$ cat config.mk
export PLATFORM = asap7
export DESIGN_NAME = alu_stage
export DESIGN_NICKNAME = d
export VERILOG_FILES = /design/src/rtl/alu_stage_pkg.sv /design/src/rtl/alu_stage_cond_check.sv /design/src/rtl/alu_stage.sv
export SDC_FILE = /design/constraint.sdc
export NUM_CORES = 1
export LEC_CHECK = 0
export BUFFER_PORTS_ARGS = -buffer_cell BUFx3_ASAP7_75t_R
export CORE_AREA = 2.5 2.5 22.8 23
export CORNER = TC
export CTS_CLUSTER_SIZE = 14
export DETAILED_ROUTE_END_ITERATION = 10
export DIE_AREA = 0 0 25.3 25.5
export GPL_ROUTABILITY_DRIVEN = 0
export PLACE_DENSITY = 0.79
export SETUP_SLACK_MARGIN = 30.0
export SLEW_MARGIN = 20
export SYNTH_ARGS = -nofsm -noshare
export SYNTH_HDL_FRONTEND = slang
export SYNTH_SLANG_ARGS = --single-unit
$ cat constraint.sdc
# times in ps, capacitances in fF
create_clock -name clk -period 870 [get_ports clk]
set_input_delay 130.5 -clock clk [delete_from_list [all_inputs] [get_ports clk]]
set_output_delay 130.5 -clock clk [all_outputs]
set_load 2 [all_outputs]
$ cat src/rtl/alu_stage_pkg.sv
`default_nettype none
// ============================================================================
// Module  : alu_stage_pkg
// Brief   : Opcode, condition-code and flag-index constants for alu_stage.
// Revision: 1.0 - initial release
// ============================================================================
package alu_stage_pkg;

    localparam logic [3:0] c_OP_AND = 4'h0;
    localparam logic [3:0] c_OP_EOR = 4'h1;
    localparam logic [3:0] c_OP_SUB = 4'h2;
    localparam logic [3:0] c_OP_RSB = 4'h3;
    localparam logic [3:0] c_OP_ADD = 4'h4;
    localparam logic [3:0] c_OP_ADC = 4'h5;
    localparam logic [3:0] c_OP_SBC = 4'h6;
    localparam logic [3:0] c_OP_RSC = 4'h7;
    localparam logic [3:0] c_OP_TST = 4'h8;
    localparam logic [3:0] c_OP_TEQ = 4'h9;
    localparam logic [3:0] c_OP_CMP = 4'hA;
    localparam logic [3:0] c_OP_CMN = 4'hB;
    localparam logic [3:0] c_OP_ORR = 4'hC;
    localparam logic [3:0] c_OP_MOV = 4'hD;
    localparam logic [3:0] c_OP_BIC = 4'hE;
    localparam logic [3:0] c_OP_MVN = 4'hF;

    localparam logic [3:0] c_COND_EQ = 4'h0;
    localparam logic [3:0] c_COND_NE = 4'h1;
    localparam logic [3:0] c_COND_CS = 4'h2;
    localparam logic [3:0] c_COND_CC = 4'h3;
    localparam logic [3:0] c_COND_MI = 4'h4;
    localparam logic [3:0] c_COND_PL = 4'h5;
    localparam logic [3:0] c_COND_VS = 4'h6;
    localparam logic [3:0] c_COND_VC = 4'h7;
    localparam logic [3:0] c_COND_HI = 4'h8;
    localparam logic [3:0] c_COND_LS = 4'h9;
    localparam logic [3:0] c_COND_GE = 4'hA;
    localparam logic [3:0] c_COND_LT = 4'hB;
    localparam logic [3:0] c_COND_GT = 4'hC;
    localparam logic [3:0] c_COND_LE = 4'hD;
    localparam logic [3:0] c_COND_AL = 4'hE;
    localparam logic [3:0] c_COND_NV = 4'hF;

    localparam int c_FLAG_N = 3;
    localparam int c_FLAG_Z = 2;
    localparam int c_FLAG_C = 1;
    localparam int c_FLAG_V = 0;

    // TST, TEQ, CMP and CMN occupy opcodes 8..B and never write a register.
    function automatic logic is_compare_op(input logic [3:0] op);
        return (op[3:2] == 2'b10);
    endfunction

endpackage
`default_nettype wire

$ cat src/rtl/alu_stage_cond_check.sv
`default_nettype none
// ============================================================================
// Module  : cond_check
// Brief   : ARM condition-field evaluation against the current NZCV flags.
// Revision: 1.0 - initial release
// ============================================================================
module cond_check
    import alu_stage_pkg::*;
(
    input  logic [3:0] cond,
    input  logic [3:0] flags,
    output logic       pass
);

    logic w_n;
    logic w_z;
    logic w_c;
    logic w_v;

    assign w_n = flags[c_FLAG_N];
    assign w_z = flags[c_FLAG_Z];
    assign w_c = flags[c_FLAG_C];
    assign w_v = flags[c_FLAG_V];

    always_comb begin
        pass = 1'b0;
        case (cond)
            c_COND_EQ: pass = w_z;
            c_COND_NE: pass = !w_z;
            c_COND_CS: pass = w_c;
            c_COND_CC: pass = !w_c;
            c_COND_MI: pass = w_n;
            c_COND_PL: pass = !w_n;
            c_COND_VS: pass = w_v;
            c_COND_VC: pass = !w_v;
            c_COND_HI: pass = w_c && !w_z;
            c_COND_LS: pass = !w_c || w_z;
            c_COND_GE: pass = (w_n == w_v);
            c_COND_LT: pass = (w_n != w_v);
            c_COND_GT: pass = !w_z && (w_n == w_v);
            c_COND_LE: pass = w_z || (w_n != w_v);
            c_COND_AL: pass = 1'b1;
            default:   pass = 1'b0;
        endcase
    end

endmodule
`default_nettype wire

$ cat src/rtl/alu_stage.sv
`default_nettype none
// ============================================================================
// Module  : alu_stage
// Brief   : ARM-style execute stage: data-processing, branch, flags, squash.
// Revision: 1.0 - initial release
// ============================================================================
module alu_stage
    import alu_stage_pkg::*;
#(
    parameter int FLUSH_CYCLES = 2
) (
    input  logic        clk,
    input  logic        rst_n,
    input  logic        in_valid,
    input  logic [3:0]  cond,
    input  logic [3:0]  opcode,
    input  logic        s,
    input  logic        imm_en,
    input  logic [31:0] imm,
    input  logic [31:0] op_a,
    input  logic [31:0] op_b,
    input  logic [3:0]  rd,
    input  logic        isb,
    input  logic [23:0] boff,
    input  logic [31:0] pc,
    output logic        we,
    output logic [3:0]  wa,
    output logic [31:0] wd,
    output logic        ib,
    output logic [31:0] bv,
    output logic [3:0]  flags
);

    localparam int              c_SQ_W    = $clog2(FLUSH_CYCLES + 2);
    localparam logic [c_SQ_W-1:0] c_SQ_LOAD = c_SQ_W'(FLUSH_CYCLES);
    localparam logic [c_SQ_W-1:0] c_SQ_ONE  = c_SQ_W'(1);

    logic [3:0]        r_flags;
    logic [c_SQ_W-1:0] r_squash;

    logic        w_pass;
    logic [31:0] w_op2;
    logic [31:0] w_x;
    logic [31:0] w_y;
    logic        w_ci;
    logic        w_arith;
    logic [31:0] w_logic;
    logic [32:0] w_sum;
    logic [31:0] w_res;
    logic [3:0]  w_flags_nxt;
    logic [31:0] w_target;
    logic        w_accept;
    logic        w_go;
    logic        w_br_take;
    logic        w_dp;
    logic        w_wr;
    logic        w_redirect;
    logic        w_flag_upd;

    cond_check u_cond_check (
        .cond  (cond),
        .flags (r_flags),
        .pass  (w_pass)
    );

    assign w_op2 = imm_en ? imm : op_b;

    // Subtractions are folded into x + ~y + cin so bit 32 is directly NOT borrow.
    always_comb begin
        w_x     = op_a;
        w_y     = w_op2;
        w_ci    = 1'b0;
        w_arith = 1'b1;
        w_logic = 32'd0;
        case (opcode)
            c_OP_SUB, c_OP_CMP: begin w_y = ~w_op2; w_ci = 1'b1; end
            c_OP_RSB:           begin w_x = w_op2; w_y = ~op_a; w_ci = 1'b1; end
            c_OP_ADD, c_OP_CMN: begin w_ci = 1'b0; end
            c_OP_ADC:           begin w_ci = r_flags[c_FLAG_C]; end
            c_OP_SBC:           begin w_y = ~w_op2; w_ci = r_flags[c_FLAG_C]; end
            c_OP_RSC:           begin w_x = w_op2; w_y = ~op_a; w_ci = r_flags[c_FLAG_C]; end
            c_OP_AND, c_OP_TST: begin w_arith = 1'b0; w_logic = op_a & w_op2; end
            c_OP_EOR, c_OP_TEQ: begin w_arith = 1'b0; w_logic = op_a ^ w_op2; end
            c_OP_ORR:           begin w_arith = 1'b0; w_logic = op_a | w_op2; end
            c_OP_MOV:           begin w_arith = 1'b0; w_logic = w_op2; end
            c_OP_BIC:           begin w_arith = 1'b0; w_logic = op_a & ~w_op2; end
            default:            begin w_arith = 1'b0; w_logic = ~w_op2; end
        endcase
    end

    assign w_sum = {1'b0, w_x} + {1'b0, w_y} + {32'd0, w_ci};
    assign w_res = w_arith ? w_sum[31:0] : w_logic;

    always_comb begin
        w_flags_nxt           = r_flags;
        w_flags_nxt[c_FLAG_N] = w_res[31];
        w_flags_nxt[c_FLAG_Z] = (w_res == 32'd0);
        if (w_arith) begin
            w_flags_nxt[c_FLAG_C] = w_sum[32];
            w_flags_nxt[c_FLAG_V] = (w_x[31] == w_y[31]) && (w_sum[31] != w_x[31]);
        end
    end

    assign w_target   = pc + 32'd8 + {{6{boff[23]}}, boff, 2'b00};

    assign w_accept   = in_valid && (r_squash == '0);
    assign w_go       = w_accept && w_pass;
    assign w_br_take  = w_go && isb;
    assign w_dp       = w_go && !isb;
    assign w_wr       = w_dp && !is_compare_op(opcode);
    assign w_redirect = w_br_take || (w_wr && (rd == 4'hF));
    assign w_flag_upd = w_dp && (is_compare_op(opcode) || s);

    always_ff @(posedge clk or negedge rst_n) begin
        if (!rst_n) begin
            we       <= 1'b0;
            wa       <= 4'd0;
            wd       <= 32'd0;
            ib       <= 1'b0;
            bv       <= 32'd0;
            r_flags  <= 4'b0000;
            r_squash <= '0;
        end else begin
            we <= w_wr;
            ib <= w_br_take;
            if (w_wr) begin
                wa <= rd;
                wd <= w_res;
            end
            if (w_br_take) begin
                bv <= w_target;
            end
            if (w_flag_upd) begin
                r_flags <= w_flags_nxt;
            end
            if (w_redirect) begin
                r_squash <= c_SQ_LOAD;
            end else if (r_squash != '0) begin
                r_squash <= r_squash - c_SQ_ONE;
            end
        end
    end

    assign flags = r_flags;

endmodule
`default_nettype wire

**After elaboration in Yosys (flattened, before gate mapping)**

Index checks and enable logic that the tools add are counted.

- Register bits after elaboration: 76
- Word-level logic and storage cells: 97

- Add/sub/neg operators: 5
- Equality and inequality tests: 34
- Mux-type cells: 10
- Bitwise operators: 6
- Reductions and logical operators: 34

Operator list:

| kind | count |
|---|---|
| 32-bit one-hot mux with 6 select lines | 1 |
| 32-bit two-way mux | 3 |
| 32-bit bitwise AND | 2 |
| 32-bit inverter | 2 |
| 32-bit one-hot mux with 2 select lines | 1 |
| 4-bit equality test, second input constant | 15 |
| 32-bit by 32-bit adder with 33-bit output | 1 |
| 33-bit by 1-bit adder with 33-bit output | 1 |
| 32-bit adder | 1 |
| 32-bit by 4-bit adder with 32-bit output, second input constant | 1 |
| 4-bit by 3-bit equality test with 1-bit output, second input constant | 8 |
| 32-bit zero test | 1 |
| 32-bit OR | 1 |
| 32-bit bitwise XOR | 1 |
| 4-bit by 2-bit equality test with 1-bit output, second input constant | 4 |
| 1-bit one-hot mux with 15 select lines | 1 |
| 1-bit logical AND | 10 |
| 3-bit OR reduction | 3 |
| 4-bit by 1-bit equality test with 1-bit output, second input constant | 2 |
| 4-bit zero test | 2 |
| 8-bit OR reduction | 1 |
| 1-bit zero test | 6 |
| 2-bit OR reduction | 3 |
| 1-bit logical OR | 4 |
| 10 further kinds | 14 |

**Logic depth before layout (Yosys ltp)**

Gate-level depths: netlist of run 1.

- Depth in word-level cells: 9
- Depth in mapped cells: 25
- Gate-level depth less buffers: 18

**Modules after synthesis**

Synthesis of run 1 repeated with hierarchy kept, for this count alone.

- Cells, all modules: 1902
- Area total of the unflattened synthesis: 218.306 um^2

Modules (own cells, without submodules):

| module | instances | cells each | area an instance (um^2) | sequential area each (um^2) |
|---|---|---|---|---|
| alu_stage | 1 | 1873 | 215.347 | 28.810 |
| cond_check | 1 | 29 | 2.960 | 0.000 |

**Worst setup path before layout of run 1**

OpenSTA, ideal clock, no wires.

- Path type: input to register
- Start: input port opcode[2]
- End: register r_flags[2], in the netlist flags[2]
- Arrival time: 825.6 ps
- Required time: 848.3 ps
- Setup slack: 22.7 ps
- Stages: 25
- Cell sequence: BUFx6f > AND2x4 > OR3x1 > BUFx6f > BUFx2 > BUFx3 > BUFx3 > BUFx2 > BUFx2 > OAI22x1 > AO21x1 > FAx1 > INVx1 > AND2x2 > AO221x1 > AO31x2 > AOI21x1 > OAI21x1 > AOI21x1 > XOR2x2 > OA211x2 > AND5x1 > AND5x1 > AND5x1 > AO32x2

- Cells in the longest elaborated chain, start to end: 7
- Elaborated cells between the ends (all ways): 34
- Those cells by class: add/sub: 2; eq/ne: 15; mux: 6; reduce/logical: 11

Ends and longest elaborated chain:

| what | line | text |
|---|---|---|
| start: declaration | alu_stage.sv:16 | `input logic [3:0] opcode,` |
| 4-bit by 3-bit equality test with 1-bit output, or another cell as far along | alu_stage.sv:75 | `case (opcode)` |
| 3-bit OR reduction (no line) or 2-bit OR reduction (tied branches) | -- |  |
| 32-bit one-hot mux with 2 select lines or 32-bit two-way mux (tied branches) | alu_stage.sv:75 |  |
| 32-bit by 32-bit adder with 33-bit output | alu_stage.sv:91 | `assign w_sum = {1'b0, w_x} + {1'b0, w_y} + {32'd0, w_ci};` |
| 33-bit by 1-bit adder with 33-bit output | alu_stage.sv:91 |  |
| 32-bit two-way mux | alu_stage.sv:92 | `assign w_res = w_arith ? w_sum[31:0] : w_logic;` |
| 32-bit zero test | alu_stage.sv:97 | `w_flags_nxt[c_FLAG_Z] = (w_res == 32'd0);` |
| end signal: assignment | alu_stage.sv:134 | `r_flags <= w_flags_nxt;` |
| end: declaration | alu_stage.sv:38 | `logic [3:0] r_flags;` |

Several ways; a longest one is shown, not always the timed one.
A chain may end at the register's enable or synchronous reset.

**Final worst setup path of run 1**

- Start: input port opcode[0]
- End: register r_flags[2], in the netlist flags[2]

- Cells in the longest elaborated chain, start to end: 7
- Elaborated cells between the ends (all ways): 31
- Those cells by class: add/sub: 2; eq/ne: 14; mux: 6; reduce/logical: 9

Ends and longest elaborated chain:

| what | line |
|---|---|
| 4-bit by 3-bit equality test with 1-bit output, or another cell as far along | alu_stage.sv:75 |
| 3-bit OR reduction (no line) or 2-bit OR reduction (tied branches) | -- |
| 32-bit one-hot mux with 2 select lines or 32-bit two-way mux (tied branches) | alu_stage.sv:75 |
| 32-bit by 32-bit adder with 33-bit output | alu_stage.sv:91 |
| 33-bit by 1-bit adder with 33-bit output | alu_stage.sv:91 |
| 32-bit two-way mux (*) | alu_stage.sv:92 |
| 32-bit zero test (*) | alu_stage.sv:97 |

Every way passes the cells marked *; elsewhere a longest branch is shown, timed or not.

==> results of run 1 <==
## layer usage
layer / track usage [%] / share of wire [%]
M5: 2.97 / 4.3
M7: 0 / 0
M4: 4.05 / 16
M2: 25.6 / 34
M6: 0 / 0
M3: 20.8 / 45
## kinds of logic after synthesis
| logic type | after synthesis | share of synthesized area, % |
|---|---|---|
| adder cells (fa/ha/maj) | 19 | 1.34 |
| AO/OA/AOI/OAI | 830 | 42.8 |
| buffers and inverters | 336 | 9.41 |
| other | 1 | 0.0200 |
| flip-flops | 76 | 13.2 |
| XOR/XNOR | 149 | 11.0 |
| AND/OR/NAND/NOR | 527 | 22.2 |
## state kept, by name, indices dropped and copies added, names as in the netlist
signal    count
r_squash      2
flags         4
ib            1
wd           32
bv           32
wa            4
we            1
## cells in the mapped netlist (7+ instances only)
cell and count:
OR3x1 42, AO221x1 66, AOI221x1 9, NAND2x1 87, INVx1 179, BUFx6f 9, AO22x1 28, OR2x2 32
XNOR2x2 99, OAI21x1 52, AND5x1 16, AO32x1 45, OA211x2 50, OA31x2 7, AOI211x1 14, MAJx2 13
OR4x1 7, OA21x2 148, AOI21x1 54, AND2x2 138, AND4x1 45, DFFASRHQNx1 76, XOR2x2 44, AO211x2 8
AOI22x1 11, AO21x1 300, BUFx2 128, AND3x1 84, BUFx3 12, AO222x2 19, NOR2x1 53
## critical path: stages
cell and delay [ps]:
BUFx3 31, AND2x4 52, AND2x4 49, BUFx10 42
XNOR2x2 58, AO221x1 32, AOI22x1 25, AO211x2 46
AO211x2 45, AOI221x1 36, OA21x2 41, NOR3x1 22
OA31x2 34, AND4x1 28, AND5x1 38, AO32x2 29
## power breakdown
part	total (W)	internal [W]	switching, W
clock network	0.0000680	0.0000290	0.0000390
registers	0.000189	0.000171	0.0000184
logic	0.000583	0.000292	0.000290
total	0.000840	0.000492	0.000348
## per-stage QoR
stage / instances / power, W / hold slack, ps / area [µm²] / utilization (%)
final: 2288 / 0.000840 / 57.1 / 239 / 58.4
after global routing: 2288 / 0.000871 / 56.5 / 239 / 58.4
after CTS: 2286 / 0.000838 / 57.7 / 239 / 58.2
after detailed placement: 2270 / 0.000773 / 58.7 / 237 / 57.8
after global placement: 2270 / 0.000766 / 57.2 / 237 / 57.8
after floorplan: 2013 / 0.000625 / 54.8 / 222 / -
## area by class of cell
cell class / instances / area [µm²] / share of cell area (%)
Multi-Input combinational cell: 1525 / 169 / 70.7
Sequential cell: 76 / 28.8 / 12.0
Timing Repair Buffer: 263 / 23.9 / 10.0
Inverter: 182 / 8.02 / 3.35
Tap cell: 150 / 4.37 / 1.83
Tie cell: 76 / 3.32 / 1.39
Clock buffer: 11 / 1.27 / 0.530
Clock inverter: 5 / 0.423 / 0.177
## worst paths after layout
kind                       startpoint        to  slack [ps]  cells past startpoint
setup / recovery            opcode[0]  flags[2]         111                     16
hold / removal                  wd[1]     wd[1]          57                      1
setup reg to reg             flags[3]    wd[13]         263                     12
hold reg to reg                 wd[1]     wd[1]          57                      1
max in group asynchronous       rst_n    bv[26]         709                      3
min in group asynchronous       rst_n     bv[0]          59                      1
==> results list, run 1 <==
* Outcome: complete, no violations
- For the worst-skew pair, the clock arrives at the later sink with an insertion delay of 64 ps.
- After detailed routing, the number of remaining DRC violations is 0.
- Vias in the first global route: 17200
- IR analysis of the VDD net gives a maximum drop of 2.13 mV.
- Gr ovfl total: 0
* Input/output buffers: 243
- Summed over its instances, the top area cell type makes up 13.2% of the synthesized netlist area.
- Post-CTS repair changed the size of 0 cells.
- M4 Routed Length: 1010 µm
* Buffer count from post-CTS setup fixing: 0
* Measured slew at the worst slew-check pin: 200 ps
- The initialized floorplan defines 75 standard-cell rows.
- Pin placement for this block handled 244 I/O pins.
- Fin crit period: 759 ps
* Via total after detailed routing: 20100
- Dividing the synthesized area by the synthesized cell count gives 0.113 µm².
- M2 layer wirelength in the final routing: 2140 µm
- Slew Viols, Final: 0
* Critical Path Source Type: input port
* Drt first pass iters: 4
- The setup path with the least slack is of type in -> reg.
- Detailed placement finished with a half-perimeter wire length of 4840 µm.
- For this design, the CTS-stage hold fixing added 0 buffers.
- Prior to clock tree synthesis, the placed netlist has a worst setup slack of 84.6 ps.
- Fraction of the cycle the final worst path needs: 87.3%
- Dividing the detail-routed wire length by the instance count gives 2.73 µm.
- Static leakage: 183 nW
* Die Area: 645 µm²
- Worst-path maximum fanout: 65
- CTS tree: done
* Crit path required time: 916 ps
* CTS HTree Levels: 3
- Leaving out fill and tap cells, the most frequent cell in the layout is AO21x1.
- Setup violations remaining at the end of the flow were counted as 0.
* 1st-iter DRT viols: 665
- Gr usage total: 10.9%
- Relative to the synthesized area, the layout overhead comes to 9.47%.
- Count of filler cells inserted in the layout: 2244
- Initial core utilization: 53.3%
* Setup skew after layout: 4.00 ps
* Maximum operating frequency: 1320 MHz
* Synth top area cells: DFFASRHQNx1 13%, AO21x1 12%, XNOR2x2 7.3%
- Dividing the detail-routed via count by the number of cells gives 8.76.
- The first global-routing pass estimated 9330 µm of wire.
* Kind of path behind the tightest hold check: reg -> reg
* Fraction of registers with async set or reset after synthesis: 100%
- Setup tns final: 0 ps
- The count of endpoints failing hold in the final timing report is 0.
- Leading area contributor after synthesis: DFFASRHQNx1
* Pin count of the biggest net entering global routing: 77
- Die W: 25.3 µm
- For this run, the number of Yosys warnings is 1.
* Count of antenna-violating nets left after detailed routing: 0
- Cts bufs inserted: 9
- Of the synthesized area, sequential elements account for 13.2%.
- Across the run, the number of max-cap violations was 0.
* Number of antenna diodes: 0
* Worst slew margin relative to its limit: 37.4%
- The tree built by TritonCTS fans out to 76 sinks.
- In the synthesized netlist, the number of instances is 1938.
- Total of flip-flops plus latches after synthesis: 76
- Largest buffer count on any clock path: 2
- Endpoint type of the worst setup path: flip-flop
- The region available for standard cell placement spans 410 µm².
- Primary flip-flop cell chosen by synthesis mapping: DFFASRHQNx1
- Setup repair after global routing left no endpoint under its margin.
* Clock-pin slew reported for the worst setup and hold paths after clock tree synthesis: 24 ps
- Proportion of layout cells with a drive suffix above 1: 40.2%
* Number of distinct library cells after synthesis: 49
* M3 routed wirelength: 2820 µm
- Cell area power density: 3510 mW/mm²
- Net count of the finished layout: 2309
- Root buffer selected by CTS: BUFx4
- After detailed routing, the total wire length is 6240 µm.
- Commonest cells after routing, fill and taps aside: 300 x AO21x1, 255 x BUFx3, 179 x INVx1
- At the worst endpoint, the arrival time is 805 ps.
- Die Height: 25.5 µm
* Worst path setup slack after routing: 111 ps
- In this run the cell area of the synthesized design comes to 219 µm².
Note: power is estimated with default switching activity, not from simulation.
==> run 2: changes to the inputs <==
==> constraint.sdc (replaced) <==
# times in ps, capacitances in fF
create_clock -name clk -period 870 [get_ports clk]
set_input_delay 43.5 -clock clk [delete_from_list [all_inputs] [get_ports clk]]
set_output_delay 43.5 -clock clk [all_outputs]
set_load 2 [all_outputs]
==> run 2 against run 1 <==
Critical path depth stayed put. Register-to-register slack is essentially flat. Die area did not move. Combinational power is essentially flat. Non-clock buffer count is 2 higher. Sequential share of layout area barely moved. Wire length decreased by 0.82%. Global-route usage fell by 0.093 points. Clock power increased by 6.3%. Hold slack lost 53 ps. Sequential power hardly changed.
==> results list, run 2 (synthesis gave the netlist of run 1 again) <==
- Worst slew margin relative to its limit: 24.3% (-13 points)
- The clock power share came to 8.6% (+0.5 points).
- Initial core utilization: 53.3% (unchanged)
- The layout overhead on the synthesized area was 9.53% (about the same).
- Number of antenna diodes: 0 (unchanged)
- Setup skew after layout: 3.54 ps (-0.453 ps)
- The number of top-level pins came to 244 (unchanged).
* Input/output buffers: 243 (unchanged)
* Wire length after detailed routing: 6190 µm (-0.82%)
- Total clock sinks: 76 (unchanged)
- Hold slack final: 3.95 ps (-53.2 ps)
- The number of violations of the max-capacitance limit is 0 (unchanged).
- Outcome: complete, no violations
* Total count of hold-check failures in the final report: 0 (unchanged)
- The data required time at the worst endpoint came to 914 ps (about the same).
* Count of antenna-violating nets left after detailed routing: 0 (unchanged)
- Sequential cell fraction of total power: 22.4% (about the same)
- The final worst-path setup slack is 214 ps (+103 ps).
- The half-perimeter wire length after detailed placement came to 4850 µm (about the same).
- The largest registers in the layout are bv x32, wd x32.
- The first-pass GRT wire length came to 9240 µm (-0.98%).
- Cts bufs inserted: 9 (unchanged)
- The peak supply drop is 1.85 mV (-13%).
- The critical-path maximum fanout came to 44 (-32%).
- Resized cells post-CTS: 0 (unchanged)
* Final non-filler cell area: 240 µm² (about the same)
- Remaining DRCs: 0 (unchanged)
* Internal Power: 0.000498 W (+1.1%)
* Detailed-route vias per instance: 8.66 (-1.1%)
* Type of the setup path with the least slack: in -> reg
- The switching share of total power came to 41.0% (-0.36 points).
- The maximum number of pins on one net before global-route repair came to 80 (+3.9%).
* Slew Viols, Final: 0 (unchanged)
- The path class of the tightest hold or removal check is in -> async.
* Core Region: 410 µm² (unchanged)
* Maximum operating frequency: 1520 MHz (+16%)
- Die W: 25.3 µm (unchanged)
- The library cells used most frequently in the layout, excluding fill and tap cells, are 300 x AO21x1, 257 x BUFx3, 179 x INVx1.
- Static leakage: 183 nW (about the same)
* Sw Pwr: 0.000346 W (-0.40%)
* Total area of sequential cells: 28.8 µm² (unchanged)
- Root buffer selected by CTS: BUFx4
* Cell Count Post-Placement: 2268 (-0.088%)
- The first-pass iteration count of the detailed router is 6 (+2).
* Setup-violating endpoint count in the final report: 0 (unchanged)
* Finished Layout Cells: 2290 (+0.087%)
- Proportion of layout cells with a drive suffix above 1: 40.2% (+0.056 points)
* Measured slew at the worst slew-check pin: 242 ps (+41.9 ps)
- Setup Slack @ Placement: 142 ps (+57.4 ps)
- The count of H-tree levels built during CTS came to 3 (unchanged).
- Placement Rows: 75 (unchanged)
- The shortest clock period the worst path allows after layout came to 656 ps (-103 ps).
- Area of combinational cells with multiple inputs: 169 µm² (unchanged)
- The sum of overflow across all layers after global routing is 0 (unchanged).
* Net count of the finished layout: 2311 (+0.087%)
- Endpoint type of the worst setup path: flip-flop
* Placement-stage cell area: 237 µm² (-0.20%)
- Critical Path Source Type: input port
- The clock insertion delay at the later pin of the skew report is 63 ps (about the same).
* Most common cell after layout, fill and taps aside: AO21x1
- Clock-pin slew reported for the worst setup and hold paths after clock tree synthesis: 26 ps (about the same)
- Crit path DAT: 701 ps (-104 ps)
- Count of filler cells inserted in the layout: 2194 (-2.2%)
* Die Area: 645 µm² (unchanged)
- Setup repair after global routing left no endpoint under its margin.
- The total power divided by cell area is 3520 mW/mm² (+0.43%).
* CTS tree: done
- The global-route total usage across every layer was 10.9% (-0.093 points).
- The combinational power share came to 69.0% (-0.4 points).
- Via total after detailed routing: 19800 (-1.1%)
- Setup tns final: 0 ps (unchanged)
- The routed length per placed instance is 2.70 µm (-0.90%).
- Largest buffer count on any clock path: 2 (unchanged)
- Fraction of the cycle the final worst path needs: 75.5% (-12 points)
* 1st-iter DRT viols: 600 (-9.8%)
* Vias in the first global route: 17000 (-1.3%)
- Die Height: 25.5 µm (unchanged)
[run 2: cell count changes in the layout (fill, tap and decap cells not counted), sizes merged]
cell,before,now
BUF,274,277
INV,187,186
[run 2: metrics by stage]
step	power, W	utilization, %
finish	0.000844	58.4
global route	0.000875	58.4
CTS	0.000843	58.2
detailed placement	0.000772	57.7
global placement	0.000766	57.7
floorplan	0.000624	-
[run 2: critical path, stage by stage]
cell and delay, ps:
BUFx3 29, AND2x4 46, AND2x4 49, BUFx3 67
XNOR2x1 37, AO222x2 51, AOI221x1 24, AOI211x1 42
AND4x1 29, AO221x1 30, AO221x1 38, NOR2x1 12
AND5x1 43, AND5x1 43, AND5x1 41, AO32x2 28
[run 2: what timing repair did]
action | 4_1_cts | 5_1_grt
hold endpoints to repair | 0 | 8
setup buffers | 0 | 0
hold buffers | 0 | 2
[run 2: per-layer routing]
layer  up-vias  GRT usage [%]  wire (µm)
M1        7361              -          -
M2       10600           25.1       2110
M3        1680           20.8       2800
M4         162           4.26       1020
M5           4           2.63        244
M6           4              0          0
M7           -          0.148          7
[run 2: layout make-up]
cell class | count | area share (%)
repair buffers | 265 | 9.98
tie cells | 76 | 1.39
well taps | 150 | 1.83
inverters | 182 | 3.35
flip-flops and latches | 76 | 12.0
clock inverters | 4 | 0.146
multi-input cells | 1525 | 70.7
clock buffers | 12 | 0.627
[run 2: worst paths after layout]
kind                                  to  slack (ps)  cells after the start      start
max in group asynchronous         bv[16]         801                      4      rst_n
worst max register to register  flags[2]         263                     17   flags[1]
min in group clk                   bv[1]           7                      3      pc[1]
worst max-delay path            flags[2]         214                     16  opcode[0]
worst min register to register    wd[21]          56                      1     wd[21]
worst min-delay path              wd[18]           4                      3      rst_n
[run 2: power by group through the flow]
stage | Clock, W | Sequential (W) | Combinational, W
4_1_cts | 0.0000726 | 0.000190 | 0.000581
3_3_place_gp | 0 | 0.000192 | 0.000574
2_1_floorplan | 0 | 0.000190 | 0.000434
6_report | 0.0000723 | 0.000189 | 0.000583
5_1_grt | 0.0000758 | 0.000192 | 0.000607
3_5_place_dp | 0 | 0.000193 | 0.000579
==> run 3: changes to the inputs <==
- CORE_AREA: 2.5 2.5 22.8 23 -> 2.5 2.5 22.6 22.8
- DIE_AREA: 0 0 25.3 25.5 -> 0 0 25.1 25.3
- PLACE_DENSITY: 0.79 -> 0.78
- clock period: 870 -> 608 ps (I/O delays scaled with it)
==> run 3 against run 2 <==
First-iteration DRC count grew 28%. Die area is 1.6% lower. Largest power group unchanged. Setup slack got worse by 180 ps.
==> results list, run 3 (synthesis gave the netlist of run 1 again) <==
- Kind of path behind the tightest hold check: in -> reg
- The total clock sinks is 76 (unchanged).
- Detailed-route vias per instance: 8.59 (-0.85%)
- The data arrival time of the critical path is 623 ps (-78 ps).
- The effective utilization at floorplan is 54.6% (+1.3 points).
- The clock power share came to 7.4% (-1.2 points).
* Area grow syn2layout: 12.5%
- Cell area power density: 4950 mW/mm² (+40%)
* Count of filler cells inserted in the layout: 2184 (-0.46%)
* Fraction of the cycle the final worst path needs: 94.2%
- Die Area: 635 µm² (-1.6%)
- The count of unresolved DRC violations after routing is 0 (unchanged).
- Gr ovfl total: 0 (unchanged)
- The wire length reported by the detailed router is 6250 µm (+0.94%).
* Setup skew after layout: 5.47 ps (+1.92 ps)
* Worst reg-to-reg setup slack: 35 ps (-228 ps)
- The number of port buffers was 243 (unchanged).
- The routed length per placed instance came to 2.65 µm (-1.9%).
- The smallest clock period supported by the final layout is computed as 573 ps.
* Critical path origin: flags[1]
- The critical path is of the reg -> reg type.
- The power dissipated by switching net loads came to 0.000504 W (+45%).
* Total area of sequential cells: 28.8 µm² (unchanged)
* Setup tns final: 0 ps (unchanged)
* Wire length of the first global-routing pass: 9400 µm (+1.8%)
- The count of H-tree levels built during CTS is 3 (unchanged).
* Worst slew margin relative to its limit: 44.4% (+20 points)
* Vias in the first global route: 17400 (+2.3%)
* 1st-iter DRT viols: 766 (+28%)
* Placement-stage cell area: 242 µm² (+2.4%)
* Die Height: 25.3 µm (-0.78%)
- Setup repair after global routing could not meet its margin everywhere.
- Internal Power: 0.000715 W (+44%)
- The count of endpoints failing hold in the final timing report is 0 (unchanged).
- The fraction of final layout cells with drive strength greater than 1 was 42.3% (+2.0 points).
- Cts bufs inserted: 9 (unchanged)
- The clock insertion delay at the later pin of the skew report was 66 ps (+3 ps).
* Outcome: complete, no violations
* Measured slew at the worst slew-check pin: 178 ps (-64.4 ps)
- Maximum resistive drop on vdd: 2.53 mV (+37%)
- The depth of the most critical reg-to-reg path is 18 (+1).
- Share of power burned in combinational logic: 70.4% (+1.4 points)
- The signal on the critical path passes through INVx2 > AO22x1 > AO32x1 > FAx1 > INVx1 > FAx1 > INVx1 > AND3x1 > AO211x2 > AO211x2 > BUFx3 > AOI21x1 > XNOR2x2 > AO32x1 > OA31x2 > AND4x1 > AND5x1 > AO32x2.
- The worst setup path is launched from a flip-flop.
- Final non-filler cell area: 246 µm² (+2.7%)
* Count of antenna-violating nets left after detailed routing: 0 (unchanged)
- Number of maximum-capacitance violations: 0 (unchanged)
* Slowest cell on the critical path: DFFASRHQNx1
- Top flop regs: bv x32, wd x32
- The final-report max-slew violation count is 0 (unchanged).
- The die span in x is 25.1 µm (-0.79%).
- TritonCTS built the clock tree.
* Endpoint type of the worst setup path: flip-flop
- The tree is rooted in a BUFx4.
- The maximum single-stage delay on the critical path is 68 ps (about the same).
- Hold slack final: 8.30 ps (+4.35 ps)
- In this design, the largest share of critical-path delay is due to compound AO/OA/AOI/OAI gates.
* Static leakage: 192 nW (+5.0%)
* Worst-path maximum fanout: 7 (-84%)
- Clock-pin slew reported for the worst setup and hold paths after clock tree synthesis: 26 ps (about the same)
* Maximum operating frequency: 1750 MHz
- Largest buffer count on any clock path: 2 (unchanged)
- The sequential group share of total power is 22.2% (-0.2 points).
- Number of top-level pins: 244 (unchanged)
* Commonest cells after routing, fill and taps aside: 306 x BUFx3, 299 x AO21x1, 178 x INVx1
* Core Region: 400 µm² (-2.4%)
* Via total after detailed routing: 20200 (+2.0%)
* Pin count of the biggest net entering global routing: 114 (+43%)
* Net count of the finished layout: 2379 (+2.9%)
- Half-perimeter wire length after detailed placement: 4930 µm (+1.8%)
* Startpoint of the lowest-slack register-to-register path: flags[1]
- The library cell used most frequently in the layout, excluding fill and tap cells, is BUFx3.
- The data required time at the worst endpoint was 658 ps (-257 ps).
* Worst path bufs/invs: 4 (+2)
- The switching share of total power is 41.3% (+0.31 points).
- Following the worst setup path forward leads to its endpoint at flags[2].
- Drt first pass iters: 4 (-2)
* Setup-violating endpoint count in the final report: 0 (unchanged)
- The area used by multi-input combinational logic came to 169 µm² (+0.15%).
* Critical Path Stages: 18 (+2)
- The number of diodes added for antenna fixing came to 0 (unchanged).
- The number of rows created at floorplan came to 74 (-1.3%).
- The global-route total usage across every layer came to 11.2% (+0.31 points).
* Hold Path Stages: 3
* RR Endpoint: flags[2]
-- run 3: cell type report --
class                           count  share of cell area, %
Multi-Input combinational cell   1525                   68.9
Timing Repair Buffer              333                   12.4
Sequential cell                    76                   11.7
Inverter                          182                   3.26
Tap cell                          148                   1.75
Tie cell                           76                   1.35
Clock buffer                        9                  0.373
Clock inverter                      7                  0.255
-- run 3: how the worst min path moves through the flow --
stage	to	slack, ps	startpoint
CTS	wa[2]	3	rst_n
global route	bv[31]	4	pc[31]
detailed placement	wd[1]	59	wd[1]
finish	bv[31]	8	pc[31]
global placement	wd[21]	57	wd[21]
floorplan	bv[0]	9	rst_n
-- run 3: what timing repair did --
item	in CTS	in global routing
resized for setup	1	1
endpoints found under the hold margin	7	23
hold buffers	8	4
setup endpoints to repair	1	1
pin swaps	0	9
setup buffers	1	2
-- run 3: metrics by stage --
stage	std cells	total power [W]	setup WS (ps)	utilization, %
2_1_floorplan	2013	0.000897	-58.4	-
3_3_place_gp	2322	0.00111	12.0	60.5
3_5_place_dp	2322	0.00112	5.70	60.5
4_1_cts	2347	0.00121	32.6	61.1
5_1_grt	2356	0.00126	18.1	61.5
6_report	2356	0.00122	35.0	61.5
-- run 3: routing by layer --
layer | vias up | wire length, µm | GRT usage, %
M7 | - | 0 | 0
M6 | 0 | 0 | 0
M5 | 0 | 273 | 3.31
M4 | 181 | 985 | 3.96
M3 | 1764 | 2820 | 20.8
M2 | 10800 | 2170 | 26.4
M1 | 7499 | - | -
-- run 3: power groups by stage --
stage	clock (W)	sequential, W	combinational, W
global route	0.0000962	0.000274	0.000893
floorplan	0	0.000272	0.000625
global placement	0	0.000274	0.000840
CTS	0.0000917	0.000271	0.000852
detailed placement	0	0.000276	0.000847
finish	0.0000907	0.000270	0.000857
-- run 3: worst register-to-register path, stage delays in order (launching register included) --
cell and delay (ps):
DFFASRHQNx1 68, INVx2 18, AO22x1 24, AO32x1 30, FAx1 24, INVx1 24, FAx1 21, INVx1 16
AND3x1 33, AO211x2 33, AO211x2 41, BUFx3 27, AOI21x1 15, XNOR2x2 32, AO32x1 28, OA31x2 30
AND4x1 31, AND5x1 38, AO32x2 28
